[config.mk]
export PLATFORM = asap7
export DESIGN_NAME = score_digit_renderer
export DESIGN_NICKNAME = d
export VERILOG_FILES = /design/src/rtl/score_digit_renderer.sv
export SDC_FILE = /design/constraint.sdc
export NUM_CORES = 1
export LEC_CHECK = 0
export BUFFER_PORTS_ARGS = -buffer_cell BUFx3_ASAP7_75t_R
export CAP_MARGIN = 20
export CORE_UTILIZATION = 63
export CORNER = BC
export CTS_CLUSTER_DIAMETER = 50
export DETAILED_ROUTE_END_ITERATION = 12
export GPL_TIMING_DRIVEN = 0
export PLACE_DENSITY = 0.89
export RECOVER_POWER = 50
export SLEW_MARGIN = 20
export SYNTH_ARGS = -nofsm -noshare
export SYNTH_HDL_FRONTEND = slang
export SYNTH_SLANG_ARGS = --single-unit
[constraint.sdc]
# times in ps, capacitances in fF
create_clock -name i_clk -period 490 [get_ports i_clk]
set_input_delay 147 -clock i_clk [delete_from_list [all_inputs] [get_ports i_clk]]
set_output_delay 147 -clock i_clk [all_outputs]
set_load 2 [all_outputs]
[src/rtl/score_digit_renderer.sv]
// Score digit renderer: double-dabble binary-to-BCD converter plus a 2-stage
// per-pixel query pipeline that drives a Symbol glyph ROM. Optional: SCORE_LZ_BLANK_EN.
module score_digit_renderer #(
  parameter logic [9:0] X0 = 10'd64,
  parameter logic [8:0] Y0 = 9'd32
) (
  input  logic        i_clk,
  input  logic        i_rst_n,
  input  logic [15:0] i_value,
  input  logic        i_load,
  output logic        o_busy,
  input  logic [9:0]  i_px,
  input  logic [8:0]  i_py,
  input  logic        i_pvalid,
  output logic [4:0]  o_sym_x,
  output logic [5:0]  o_sym_y,
  output logic [3:0]  o_sym_type,
  input  logic        i_sym_dot,
  output logic        o_pixel,
  output logic        o_pvalid
);

  typedef enum logic [1:0] {
    ST_IDLE,
    ST_SHIFT,
    ST_DONE
  } state_t;

  state_t           state_q, state_nx;
  logic [15:0]      bin_q;
  logic [19:0]      bcd_q;
  logic [3:0]       iter_q;
  logic [4:0][3:0]  dig_q;

  logic [19:0]      bcd_adj;
  logic [35:0]      dd_shifted;

  // ---------------- conversion FSM ----------------
  always_comb begin
    state_nx = state_q;
    o_busy   = (state_q != ST_IDLE);
    case (state_q)
      ST_IDLE:  if (i_load) state_nx = ST_SHIFT;
      ST_SHIFT: if (iter_q == 4'd15) state_nx = ST_DONE;
      ST_DONE:  state_nx = ST_IDLE;
      default:  state_nx = ST_IDLE;
    endcase
  end

  always_comb begin
    bcd_adj = bcd_q;
    for (int unsigned k = 0; k < 5; k++) begin
      if (bcd_q[4*k +: 4] >= 4'd5)
        bcd_adj[4*k +: 4] = bcd_q[4*k +: 4] + 4'd3;
    end
    // top bit falls off; max 16-bit input fits in five digits so it is always 0
    dd_shifted = {bcd_adj, bin_q} << 1;
  end

  always_ff @(posedge i_clk) begin
    if (!i_rst_n) begin
      state_q <= ST_IDLE;
      bin_q   <= '0;
      bcd_q   <= '0;
      iter_q  <= '0;
      dig_q   <= '0;
    end else begin
      state_q <= state_nx;
      case (state_q)
        ST_IDLE: begin
          if (i_load) begin
            bin_q  <= i_value;
            bcd_q  <= '0;
            iter_q <= '0;
          end
        end
        ST_SHIFT: begin
          bcd_q  <= dd_shifted[35:16];
          bin_q  <= dd_shifted[15:0];
          iter_q <= iter_q + 4'd1;
        end
        ST_DONE: dig_q <= bcd_q;
        default: ;
      endcase
    end
  end

  // ---------------- query pipeline, stage 1 ----------------
  logic [9:0] rx;
  logic [8:0] ry;
  logic [4:0] slot;
  logic [4:0] gx;
  logic       in_field;
  logic       blank;
  logic [3:0] digit;

  always_comb begin
    rx       = i_px - X0;
    ry       = i_py - Y0;
    slot     = rx[9:5];
    gx       = rx[4:0];
    in_field = i_pvalid && (i_px >= X0) && (i_py >= Y0) &&
               (slot <= 5'd4) && (gx <= 5'd29) && (ry <= 9'd39);
    // slot 0 is the most significant digit, held in dig_q[4]
    case (slot[2:0])
      3'd0:    digit = dig_q[4];
      3'd1:    digit = dig_q[3];
      3'd2:    digit = dig_q[2];
      3'd3:    digit = dig_q[1];
      default: digit = dig_q[0];
    endcase
  end

`ifdef SCORE_LZ_BLANK_EN
  logic [3:0] lead_zero;
  always_comb begin
    lead_zero[0] = (dig_q[4] == 4'd0);
    lead_zero[1] = lead_zero[0] && (dig_q[3] == 4'd0);
    lead_zero[2] = lead_zero[1] && (dig_q[2] == 4'd0);
    lead_zero[3] = lead_zero[2] && (dig_q[1] == 4'd0);
    blank = 1'b0;
    if (in_field) begin
      case (slot[2:0])
        3'd0:    blank = lead_zero[0];
        3'd1:    blank = lead_zero[1];
        3'd2:    blank = lead_zero[2];
        3'd3:    blank = lead_zero[3];
        default: blank = 1'b0;
      endcase
    end
  end
`else
  always_comb blank = 1'b0;
`endif

  logic s1_valid, s1_in_field, s1_blank;

  always_ff @(posedge i_clk) begin
    if (!i_rst_n) begin
      o_sym_x     <= '0;
      o_sym_y     <= '0;
      o_sym_type  <= '0;
      s1_valid    <= 1'b0;
      s1_in_field <= 1'b0;
      s1_blank    <= 1'b0;
    end else begin
      s1_valid    <= i_pvalid;
      s1_in_field <= in_field;
      s1_blank    <= blank;
      if (in_field && !blank) begin
        o_sym_x    <= gx;
        o_sym_y    <= ry[5:0];
        o_sym_type <= digit;
      end else begin
        o_sym_x    <= '0;
        o_sym_y    <= '0;
        o_sym_type <= '0;
      end
    end
  end

  // ---------------- query pipeline, stage 2 ----------------
  always_ff @(posedge i_clk) begin
    if (!i_rst_n) begin
      o_pixel  <= 1'b0;
      o_pvalid <= 1'b0;
    end else begin
      o_pixel  <= i_sym_dot & s1_in_field & ~s1_blank;
      o_pvalid <= s1_valid;
    end
  end

endmodule

# Yosys cells after proc, flatten, opt, wreduce, memory -nomap -nowiden

Index checks and enable logic that the tools add are counted.

Logic and storage cells: 70
Input bits: 40
Flip-flop bits (word level): 81

Add/sub/neg operators: 8
$lt $le $gt $ge: 10
Bitwise logic cells: 1
Multiplexer cells: 15
Reductions and logical operators: 12
Equal/unequal tests: 8

Operator list:

| operator                                                           | number |
|---|---|
| case mux 20 bit (2 select lines)                                   | 1 |
| case mux 16 bit (2 select lines)                                   | 1 |
| greater-or-equal comparator 4 x 3 -> 1 bit, second input constant  | 5 |
| 2-to-1 mux 20 bit                                                  | 1 |
| 2-to-1 mux 4 bit                                                   | 5 |
| adder 4 x 2 -> 4 bit, second input constant                        | 4 |
| 2-to-1 mux 16 bit                                                  | 1 |
| case mux 4 bit (4 select lines)                                    | 1 |
| greater-or-equal comparator 10 x 7 -> 1 bit, second input constant | 1 |
| subtractor 10 x 7 -> 10 bit, second input constant                 | 1 |
| greater-or-equal comparator 9 x 6 -> 1 bit, second input constant  | 1 |
| <= comparator 9 x 6 -> 1 bit, second input constant                | 1 |
| subtractor 9 x 6 -> 9 bit, second input constant                   | 1 |
| case mux 4 bit (2 select lines)                                    | 1 |
| == test 3 x 2 -> 1 bit, second input constant                      | 2 |
| AND reduction 2 bit                                                | 3 |
| <= comparator 5 x 3 -> 1 bit, second input constant                | 1 |
| <= comparator 5 bit, second input constant                         | 1 |
| logical AND 1 bit                                                  | 5 |
| adder 4 x 1 -> 4 bit, second input constant                        | 1 |
| == test 4 bit, second input constant                               | 1 |
| 2-to-1 mux 2 bit                                                   | 2 |
| != test 2 bit, second input constant                               | 2 |
| case mux 2 bit (2 select lines)                                    | 1 |
| 9 further kinds                                                    | 10 |

# Longest topological paths before layout

Gate-level depths: netlist of the first run.

Word-level depth: 7
Depth in mapped cells: 6

# Worst setup path after synthesis of the first run

No wires, ideal clock.

Path kind: input to register
Start: in i_px[5]
End: reg o_sym_x[0]
Data arrival time: 253.0 ps
Slack: 222.1 ps
Path buffers: 2
Stages: 6
Required time: 475.1 ps
Library setup time: 14.9 ps
Cell sequence: BUFx6f > AND3x1 > AOI221x1 > AND5x2 > BUFx12f > AND2x4

Word-level cells in the longest chain between the ends: 7

RTL lines:

| element                                                                             | line | source |
|---|---|---|
| from (decl)                                                                         | 12   | `input logic [9:0] i_px,` |
| parallel branches: the longest is 3 deep, another holds subtractor 10 x 7 -> 10 bit | -    |  |
| logical AND 1 bit (*)                                                               | 102  | `in_field = i_pvalid && (i_px >= X0) && (i_py >= Y0) &&` |
| logical AND 1 bit (*) (2 in series)                                                 | 103  | `(slot <= 5'd4) && (gx <= 5'd29) && (ry <= 9'd39);` |
| AND reduction 2 bit (no line) (*)                                                   | -    |  |
| to (signal assigned)                                                                | 151  | `o_sym_x <= gx;` |
| to (decl)                                                                           | 15   | `output logic [4:0] o_sym_x,` |

Mark *: on every way between the ends.
A chain may end at the register's enable or synchronous reset.

# Worst setup path after layout of the first run

Start: reg state_q[1]
End: out o_busy

Word-level cells in the longest chain between the ends: 1

RTL lines:

| element                | line | source |
|---|---|---|
| from (decl)            | 29   | `state_t state_q, state_nx;` |
| from (signal assigned) | 68   | `state_q <= state_nx;` |
| nonzero test 2 bit     | 41   | `o_busy = (state_q != ST_IDLE);` |
| to (decl)              | 11   | `output logic o_busy,` |

No other way between the ends.

==> results.md, run 1 <==
- Startpoint Class: register
- Status: finished clean
- Final setup TNS: 0 ps
- H-tree levels: 3
- Hold path depth: 1
- Clk sinks: 81
- Max_cap viols: 0
- Combinational power share: 0.109
- Chip width: 11.5 microns
- Clock Skew: 4.75 ps
- IO Pins: 58
- Initial core utilization: 0.638
- Final setup viols: 0
- PD cells: 7530 nW/um^2
- HP Start: s1_valid
- CP max-delay cell: DFFHQNx1
- Top FF cell, synth: DFFHQNx1
- CP peak stage delay: 40 ps
- Initial drt markers: 107
- Post-synth cell types: 27
- Minimum clock period: 310 ps
- Post-CTS setup buffers: 0
- Hold Buf Count CTS: 0
- Post-DP HPWL: 797 microns
- CP startpoint: state_q[1]
- Clock power share: 0.374
- # fillers: 455
- Post-synth top cells: 90 x INVx1, 81 x DFFHQNx1, 42 x OA211x2
- Syn Std Cell Area: 57.3 sq um
- Max Fanout on Critical Path: 10
- Flop pwr share: 0.517
- Asr flop ratio synth: 0
- Unrepaired setup endpoints after global routing: no
- Largest area contributor in the netlist: DFFHQNx1
- Synth Area per Inst: 0.121 sq um
- Worst min path class: reg -> reg
- Worst Setup End Kind: output port
- Reg2Reg Depth: 6
- Drt wl/cell: 1.72 microns
- Leakage power total: 44.9 nW
- Via density: 6.78
- Share of cells above drive strength 1: 0.385
- Row cnt: 35
- CTS tree: done
- Worst-Skew Late Latency: 50 ps
- Switching Fraction: 0.260
- Syn_nets: 512
- Final slew viol count: 0
- Transition time of the tightest slew-check pin: 45.4 ps
- WS Path Type: reg -> out
- Inserted Diodes: 0
- Final hold vios: 0
- Nets: 578
- Total of cells resized after clock tree synthesis: 0
- Seq/Total Area, Yosys: 0.412
- Yosys warning count: 1
- Sw Pwr: 0.130 mW
- Most common cell in the netlist: INVx1
- IO Port Bufs: 55
- RR Startpoint: state_q[0]
- Tcrit/Tclk final: 0.633
- Crit path DAT: 163 ps
- Place WS: 209 ps
- Area Overhead vs Synth: 15.7%
- Die area: 133 sq um
- TritonCTS Buffers: 9
- Final core utilization: 0.739
- Fmax achieved: 3220 MHz
- Worst-path cell chain: BUFx3 > BUFx2 > NAND2x1 > BUFx3
- Required @ worst endpoint: 343 ps
- # DRC: 0
- Final WS setup: 180 ps
- Gr usage total: 0.0986
- First-pass GRT wire length: 1730 microns
- Largest net degree at the start of global routing: 16
- Synth area leaders: DFFHQNx1 41%, OA211x2 8.5%, INVx1 6.9%
- Clock root buffer master: BUFx2
- Routability cong.: 0.536
- Grt total ovfl: 0
- Via Count: 4,159
- Top cell by count, worst path: BUFx3
- Int Pwr: 0.369 mW
- Detail Route Antenna Nets: 0
- Clock Pin Slew Worst Setup and Hold Paths: 35 ps
- FF+latch count, synth: 81
- First-pass DRT Iterations: 4
- Post-Synthesis Cells: 472
- Core region area: 89.8 sq um
- Number of global-route vias before repair: 3,905
- Share of the synthesized area in the top cell type: 0.412
- Die Span Y: 11.5 microns
- VDD IR max: 2360 uV
- Total wire length: 1060 microns
- Worst rel slew slack: 0.858
- Clk buf depth: 2
-- per-stage QoR --
stage / cells / total power, mW / instance area, sq um / hold slack, ps
3_3_place_gp: 597 / 0.321 / 64.2 / 33.1
6_report: 613 / 0.499 / 66.3 / 30.3
2_1_floorplan: 472 / 0.306 / 57.3 / 32.6
4_1_cts: 613 / 0.500 / 66.4 / 30.0
5_1_grt: 613 / 0.509 / 66.3 / 31.3
3_5_place_dp: 597 / 0.322 / 64.2 / 33.7
-- logic make-up (layout without fill, tap and decap cells) --
group / after synthesis / after routing / synth area share
compound gates: 118 / 118 / 0.219
xor+xnor: 5 / 5 / 0.0140
buf+inv: 122 / 193 / 0.115
flops: 81 / 81 / 0.412
simple gates: 146 / 146 / 0.240
-- layout by cell type (no fill, tap or decap), drive strengths merged, types with 5 or more instances in the layout --
cell type / instances
NOR2: 8
XNOR2: 5
NAND2: 33
INV: 95
AO32: 15
AND3: 22
DFFHQN: 81
OA21: 19
OA211: 42
OR3: 28
BUF: 97
AND4: 13
AND2: 35
AO21: 37
-- routing by layer --
layer / vias to the layer above / part of all wire / track usage / wire [microns]
M1: 1710 / - / - / -
M2: 2166 / 0.37 / 0.224 / 395
M3: 246 / 0.49 / 0.201 / 516
M4: 35 / 0.11 / 0.0236 / 112
M5: 2 / 0.028 / 0.0313 / 30
M6: 0 / 0 / 0 / 0
M7: - / 0 / 0 / 0
-- power groups by stage --
stage	Combinational (mW)	Clock [mW]	Sequential [mW]
6_report	0.0546	0.187	0.258
4_1_cts	0.0548	0.187	0.258
2_1_floorplan	0.0391	0	0.267
3_3_place_gp	0.0540	0	0.267
5_1_grt	0.0568	0.194	0.258
3_5_place_dp	0.0546	0	0.268
-- sequential cells by signal, summed over array words and instances (netlist names) --
register and cells:
bcd_q 20, dig_q 20, bin_q 16, o_sym_y 6, o_sym_x 5, iter_q 4, o_sym_type 4, state_q 2
o_pixel 1, o_pvalid 1, s1_in_field 1, s1_valid 1
-- final timing paths --
| path | to | slack, ps |
|---|---|---|
| worst min-delay path | o_pvalid | 30 |
| worst min register to register | o_pvalid | 30 |
| worst max register to register | bcd_q[0] | 297 |
| worst max-delay path | o_busy | 180 |
-- worst max-delay path: cells and delay by family, from the launching register on --
family / cells / cell delay, ps
buffers and inverters: 3 / 61
flip-flops: 1 / 40
AND/OR/NAND/NOR: 1 / 11
-- cell type report --
cell class | count | area, sq um | area share
buffer | 31 | 2.54 | 0.0382
clock buffer | 11 | 1.53 | 0.0231
clock inverter | 5 | 0.700 | 0.0105
inverter | 91 | 3.98 | 0.0600
multi-input combinational | 269 | 27.1 | 0.409
sequential | 81 | 23.6 | 0.356
tap | 70 | 2.04 | 0.0308
timing repair buffer | 55 | 4.80 | 0.0723
Note: power is estimated with default switching activity, not from simulation.
==> inputs of run 2 (changes only) <==
Settings changed: CORE_UTILIZATION 63 to 58, PLACE_DENSITY 0.89 to 0.83.
Clock period 490 ps to 290 ps, I/O delays scaled along.
==> results.md, run 2 (synthesis gave the netlist of run 1 again) <==
- Crit path DAT: 166 ps (+3 ps)
- TritonCTS Buffers: 9 (unchanged)
- Final setup TNS: 0 ps (unchanged)
- Area Overhead vs Synth: 14.1%
- Hold Buf Count CTS: 0 (unchanged)
- # fillers: 509 (+12%)
- First-pass DRT Iterations: 4 (unchanged)
- Tcrit/Tclk final: 0.873
- Initial core utilization: 0.597 (-0.0415)
- Max Fanout on Critical Path: 10 (unchanged)
- Die area: 143 sq um (+7.1%)
- Clock root buffer master: BUFx2
- Most common cell after layout, fill and taps aside: INVx1
- Leakage power total: 44.0 nW (-2.1%)
- Combinational power share: 0.117 (+0.008)
- WS Path Type: reg -> out
- Total wire length: 1060 microns (+0.66%)
- Unrepaired setup endpoints after global routing: no
- Gr usage total: 0.0957 (-0.00295)
- PD cells: 12,000 nW/um^2 (+60%)
- Clk sinks: 81 (unchanged)
- Switching Fraction: 0.256 (-0.00434)
- Drt wl/cell: 1.73 microns (+0.34%)
- Nets: 578 (unchanged)
- Min Hold Slack: 34.2 ps (+3.89 ps)
- Status: finished clean
- Final slew viol count: 0 (unchanged)
- Largest regs: bcd_q x20, dig_q x20, bin_q x16
- Detail Route Antenna Nets: 0 (unchanged)
- Transition time of the tightest slew-check pin: 46.7 ps (+1.29 ps)
- Initial drt markers: 139 (+30%)
- Worst min path class: reg -> reg
- VDD IR max: 3610 uV (+53%)
- Place WS: 67.9 ps (-141 ps)
- Required @ worst endpoint: 203 ps (-140 ps)
- Grt total ovfl: 0 (unchanged)
- Max_cap viols: 0 (unchanged)
- Final setup viols: 0 (unchanged)
- CTS tree: done
- Via Count: 4,156 (-0.072%)
- Total power: 0.788 mW (+58%)
- Core region area: 96.1 sq um (+6.9%)
- Final WS setup: 36.9 ps (-143 ps)
- First-pass GRT wire length: 1750 microns (+1.0%)
- Flop pwr share: 0.553 (+0.036)
- Routability cong.: 0.546 (+1.8%)
- Share of cells above drive strength 1: 0.383 (-0.00184)
- Chip width: 11.9 microns (+3.5%)
- Die Span Y: 11.9 microns (+3.5%)
- Largest net degree at the start of global routing: 14 (-2)
- Worst-Skew Late Latency: 49 ps (about the same)
- Clock Skew: 4.44 ps (-0.308 ps)
- H-tree levels: 3 (unchanged)
- # DRC: 0 (unchanged)
- IO Port Bufs: 55 (unchanged)
- Post-DP HPWL: 798 microns (about the same)
- Inserted Diodes: 0 (unchanged)
- Sw Pwr: 0.202 mW (+55%)
- Post-CTS setup buffers: 0 (unchanged)
- Clk buf depth: 2 (unchanged)
- Clock Pin Slew Worst Setup and Hold Paths: 29 ps (-5 ps)
- Int Pwr: 0.586 mW (+59%)
- Startpoint Class: register
- Total of cells resized after clock tree synthesis: 0 (unchanged)
- Fmax achieved: 3950 MHz
- IO Pins: 58 (unchanged)
- Worst rel slew slack: 0.854 (-0.00402)
- Final hold vios: 0 (unchanged)
- Multi-input gate area: 27.0 sq um (-0.64%)
- Worst Setup End Kind: output port
- FF/Latch Area: 23.6 sq um (unchanged)
- Minimum clock period: 253 ps
- Via density: 6.76 (-0.40%)
- Clock power share: 0.331 (-0.043)
- Number of global-route vias before repair: 3,910 (+0.13%)
- Highest-count cells in the layout ignoring fill and taps: 91 x INVx1, 81 x DFFHQNx1, 54 x BUFx3, 42 x BUFx2, 42 x OA211x2
- Row cnt: 36 (+2.9%)
[run 2: cell count changes in the layout (fill, tap and decap cells not counted)]
cell / previous run / this run
AND5x1: 1 / 2
BUFx4f: 0 / 1
INVx5: 2 / 1
BUFx24: 2 / 1
BUFx12f: 1 / 0
BUFx2: 38 / 42
AND5x2: 1 / 0
CKINVDCx6p67: 1 / 0
BUFx3: 55 / 54
[run 2: worst paths after layout]
path / from / end / slack, ps / depth (start not counted)
setup / recovery: state_q[1] / o_busy / 37 / 4
hold / removal: s1_valid / o_pvalid / 34 / 1
hold reg to reg: s1_valid / o_pvalid / 34 / 1
setup reg to reg: state_q[0] / bcd_q[0] / 98 / 6
[run 2: cell type report]
type,count,area share
Timing Repair Buffer,55,0.0734
Multi-Input combinational cell,269,0.412
Sequential cell,81,0.361
Clock inverter,3,0.00379
Clock buffer,13,0.0207
Inverter,91,0.0609
Buffer,31,0.0357
Tap cell,72,0.0321
[run 2: per-stage QoR]
step | instances | util | instance area (sq um)
3_3_place_gp | 599 | 0.669 | 64.2
6_report | 615 | 0.681 | 65.4
5_1_grt | 615 | 0.681 | 65.4
2_1_floorplan | 472 | - | 57.3
3_5_place_dp | 599 | 0.669 | 64.2
4_1_cts | 615 | 0.685 | 65.8
[run 2: power groups by stage]
| stage | combinational [mW] | clock [mW] | sequential [mW] |
|---|---|---|---|
| finish | 0.0919 | 0.260 | 0.435 |
| global route | 0.0957 | 0.275 | 0.436 |
| CTS | 0.0926 | 0.263 | 0.436 |
| detailed placement | 0.0924 | 0 | 0.452 |
| global placement | 0.0915 | 0 | 0.452 |
| floorplan | 0.0661 | 0 | 0.451 |
[run 2: worst max-delay path: stages, from the launching register on]
cell and delay, ps:
DFFHQNx1 38, BUFx2 23, BUFx2 28, NAND2x1 11
BUFx3 15
[run 2: layer usage]
metal	global-route usage	up-vias	wire, microns
M1	-	1710	-
M2	0.222	2154	403
M3	0.188	255	509
M4	0.0207	37	114
M5	0.0384	0	34
M6	0	0	0
M7	0	-	0
==> inputs of run 3 (changes only) <==
Settings changed: ABC_AREA from default to 1, CORE_ASPECT_RATIO from default to 2, CORE_UTILIZATION 58 to 59, PLACE_DENSITY 0.83 to 0.84.
==> results.md, run 3 <==
- Status: finished clean
- Area Overhead vs Synth: 17.0%
- Total wire length: 1040 microns (-2.1%)
- Final setup TNS: 0 ps (unchanged)
- Crit path DAT: 134 ps (-32 ps)
- Transition time of the tightest slew-check pin: 76.6 ps (+30.0 ps)
- Clock Pin Slew Worst Setup and Hold Paths: 22 ps (-8 ps)
- Max_cap viols: 0 (unchanged)
- Yosys warning count: 1 (unchanged)
- M4 Use GR: 0.0225 (+0.00182)
- Share of cells above drive strength 1: 0.346 (-0.0371)
- Hold Buf Count CTS: 0 (unchanged)
- WS Path Type: reg -> out
- Post-CTS setup buffers: 0 (unchanged)
- Worst-Skew Late Latency: 49 ps (about the same)
- Seq/Total Area, Yosys: 0.389 (-0.0228)
- RR Startpoint: state_q[0]
- Drt wl/cell: 1.58 microns (-8.6%)
- Die area: 150 sq um (+5.1%)
- IO Port Bufs: 55 (unchanged)
- First-pass DRT Iterations: 3 (-1)
- Top FF cell, synth: DFFHQNx1
- Largest net degree at the start of global routing: 17 (+3)
- Worst rel slew slack: 0.761 (-0.0936)
- Synth Area per Inst: 0.125 sq um (+3.2%)
- Gr usage total: 0.0906 (-0.00504)
- Clk buf depth: 2 (unchanged)
- Fmax achieved: 4520 MHz (+14%)
- Number of global-route vias before repair: 4,006 (+2.5%)
- PD cells: 13,700 nW/um^2 (+14%)
- First-pass GRT wire length: 1740 microns (-0.23%)
- Post-DP HPWL: 846 microns (+6.0%)
- Highest-count cells in the layout ignoring fill and taps: 81 x DFFHQNx1, 75 x INVx1, 75 x NAND2x1, 55 x BUFx3, 37 x OA21x2
- Initial drt markers: 49 (-65%)
- Syn Std Cell Area: 60.7 sq um (+5.8%)
- CP max-delay cell: DFFHQNx1
- Nets: 590 (+2.1%)
- FF+latch count, synth: 81 (unchanged)
- GRT Max-Usage Layer: M3
- Chip width: 9.17 microns (-23%)
- H-tree levels: 3 (unchanged)
- Synth area leaders: DFFHQNx1 39%, NAND2x1 11%, AOI21x1 6.9%
- Tcrit/Tclk final: 0.763 (-0.110)
- CP startpoint: state_q[1]
- Grt total ovfl: 0 (unchanged)
- Largest regs: bcd_q x20, dig_q x20, bin_q x16
- Via Count: 3,959 (-4.7%)
- Most common cell in the netlist: DFFHQNx1
- Initial core utilization: 0.606 (+0.00951)
- Syn_nets: 524 (+2.3%)
- HP Start: s1_valid
- Required @ worst endpoint: 203 ps (about the same)
- Startpoint Class: register
- Clk sinks: 81 (unchanged)
- Via density: 6.01 (-11%)
- Share of the synthesized area in the top cell type: 0.389 (-0.0228)
- Final setup viols: 0 (unchanged)
- Final hold vios: 0 (unchanged)
- Clock root buffer master: BUFx4
- CP peak stage delay: 50 ps (+12 ps)
- Core region area: 100 sq um (+4.2%)
- Clock Skew: 3.39 ps (-1.06 ps)
- Max Fanout on Critical Path: 4 (-6)
- Placed Cells: 643 (+7.3%)
- Final slew viol count: 0 (unchanged)
- Unrepaired setup endpoints after global routing: no
- Die Span Y: 16.3 microns (+37%)
- Total of cells resized after clock tree synthesis: 0 (unchanged)
- Leakage power total: 44.2 nW (+0.53%)
- Routability cong.: 0.554 (+1.5%)
- Post-Synthesis Cells: 484 (+2.5%)
- Most common cell after layout, fill and taps aside: DFFHQNx1
- Asr flop ratio synth: 0 (unchanged)
- Worst-path cell chain: NAND2x1 > BUFx3
- Worst Setup End Kind: output port
- Non-filler cells, final: 659 (+7.2%)
- M2 global-route usage: 0.148 (-0.0744)
- Minimum clock period: 221 ps (-31.8 ps)
- CTS tree: done
- # DRC: 0 (unchanged)
- Detail Route Antenna Nets: 0 (unchanged)
- Post-synth cell types: 29 (+7.4%)
- Largest area contributor in the netlist: DFFHQNx1
- Worst min path class: reg -> reg
- M3 GRT Util: 0.225 (+0.0373)
- Post-synth top cells: 81 x DFFHQNx1, 74 x INVx1, 74 x NAND2x1
- VDD IR max: 4010 uV (+11%)
- Total power: 0.974 mW (+24%)
- Inserted Diodes: 0 (unchanged)
- Row cnt: 52 (+44%)
- IO Pins: 58 (unchanged)
- TritonCTS Buffers: 9 (unchanged)
## run 3: changes by cell type in the layout (fill, tap and decap cells not counted), sizes merged, moves of 16 or more
cell	delta
INV	-16
NAND2	+42
OA211	-22
OA21	+18
AOI21	+36
AO21	-16
NOR2	+29
OR3	-26
AND2	-19
## run 3: metal layers
layer / wire length [microns] / vias to the layer above / share of wire
M7: 0 / - / 0
M6: 0 / 0 / 0
M5: 47 / 2 / 0.045
M4: 37 / 48 / 0.036
M3: 626 / 128 / 0.60
M2: 329 / 2111 / 0.32
M1: - / 1670 / -
## run 3: critical path: cells and delay by family (launching register included)
family / cells / cell delay [ps]
flip-flops: 1 / 50
AND/OR/NAND/NOR: 1 / 18
buffers and inverters: 1 / 17
## run 3: logic make-up (layout without fill, tap and decap cells)
group / count (synthesis) / in the layout / share of synthesized area
AOI/OAI and AO/OA: 127 / 127 / 0.226
xor gates and xnor gates: 7 / 7 / 0.0185
buffers and inverters: 103 / 174 / 0.0911
DFF: 81 / 81 / 0.389
and+or+nand+nor: 166 / 166 / 0.275
## run 3: worst paths after layout
kind	endpoint	slack [ps]	cells after the start
hold reg to reg	o_pvalid	35	1
hold / removal	o_pvalid	35	1
setup / recovery	o_busy	69	2
setup reg to reg	bcd_q[17]	108	6
## run 3: layout make-up
| cell class | count | area, sq um |
|---|---|---|
| Clock inverter | 5 | 0.991 |
| Multi-Input combinational cell | 300 | 31.4 |
| Sequential cell | 81 | 23.6 |
| Clock buffer | 11 | 1.79 |
| Buffer | 28 | 2.10 |
| Inverter | 75 | 3.28 |
| Tap cell | 104 | 3.03 |
| Timing Repair Buffer | 55 | 4.80 |
| Fill cell | 539 | 29.1 |
## run 3: where the power goes
part / switching (mW) / internal (mW) / leakage [nW] / total, mW
sequential: 0.0113 / 0.446 / 13.3 / 0.457
clock: 0.176 / 0.182 / 2.08 / 0.359
combinational: 0.0918 / 0.0663 / 28.9 / 0.158
## run 3: per-stage QoR
step	setup slack (ps)	util	hold slack, ps	cell area, sq um
floorplan	82.9	-	32.8	60.7
finish	68.6	0.709	34.9	71.0
global route	63.6	0.709	35.7	71.0
global placement	62.4	0.685	33.8	68.5
CTS	63.6	0.713	34.6	71.3
detailed placement	61.6	0.685	33.7	68.5
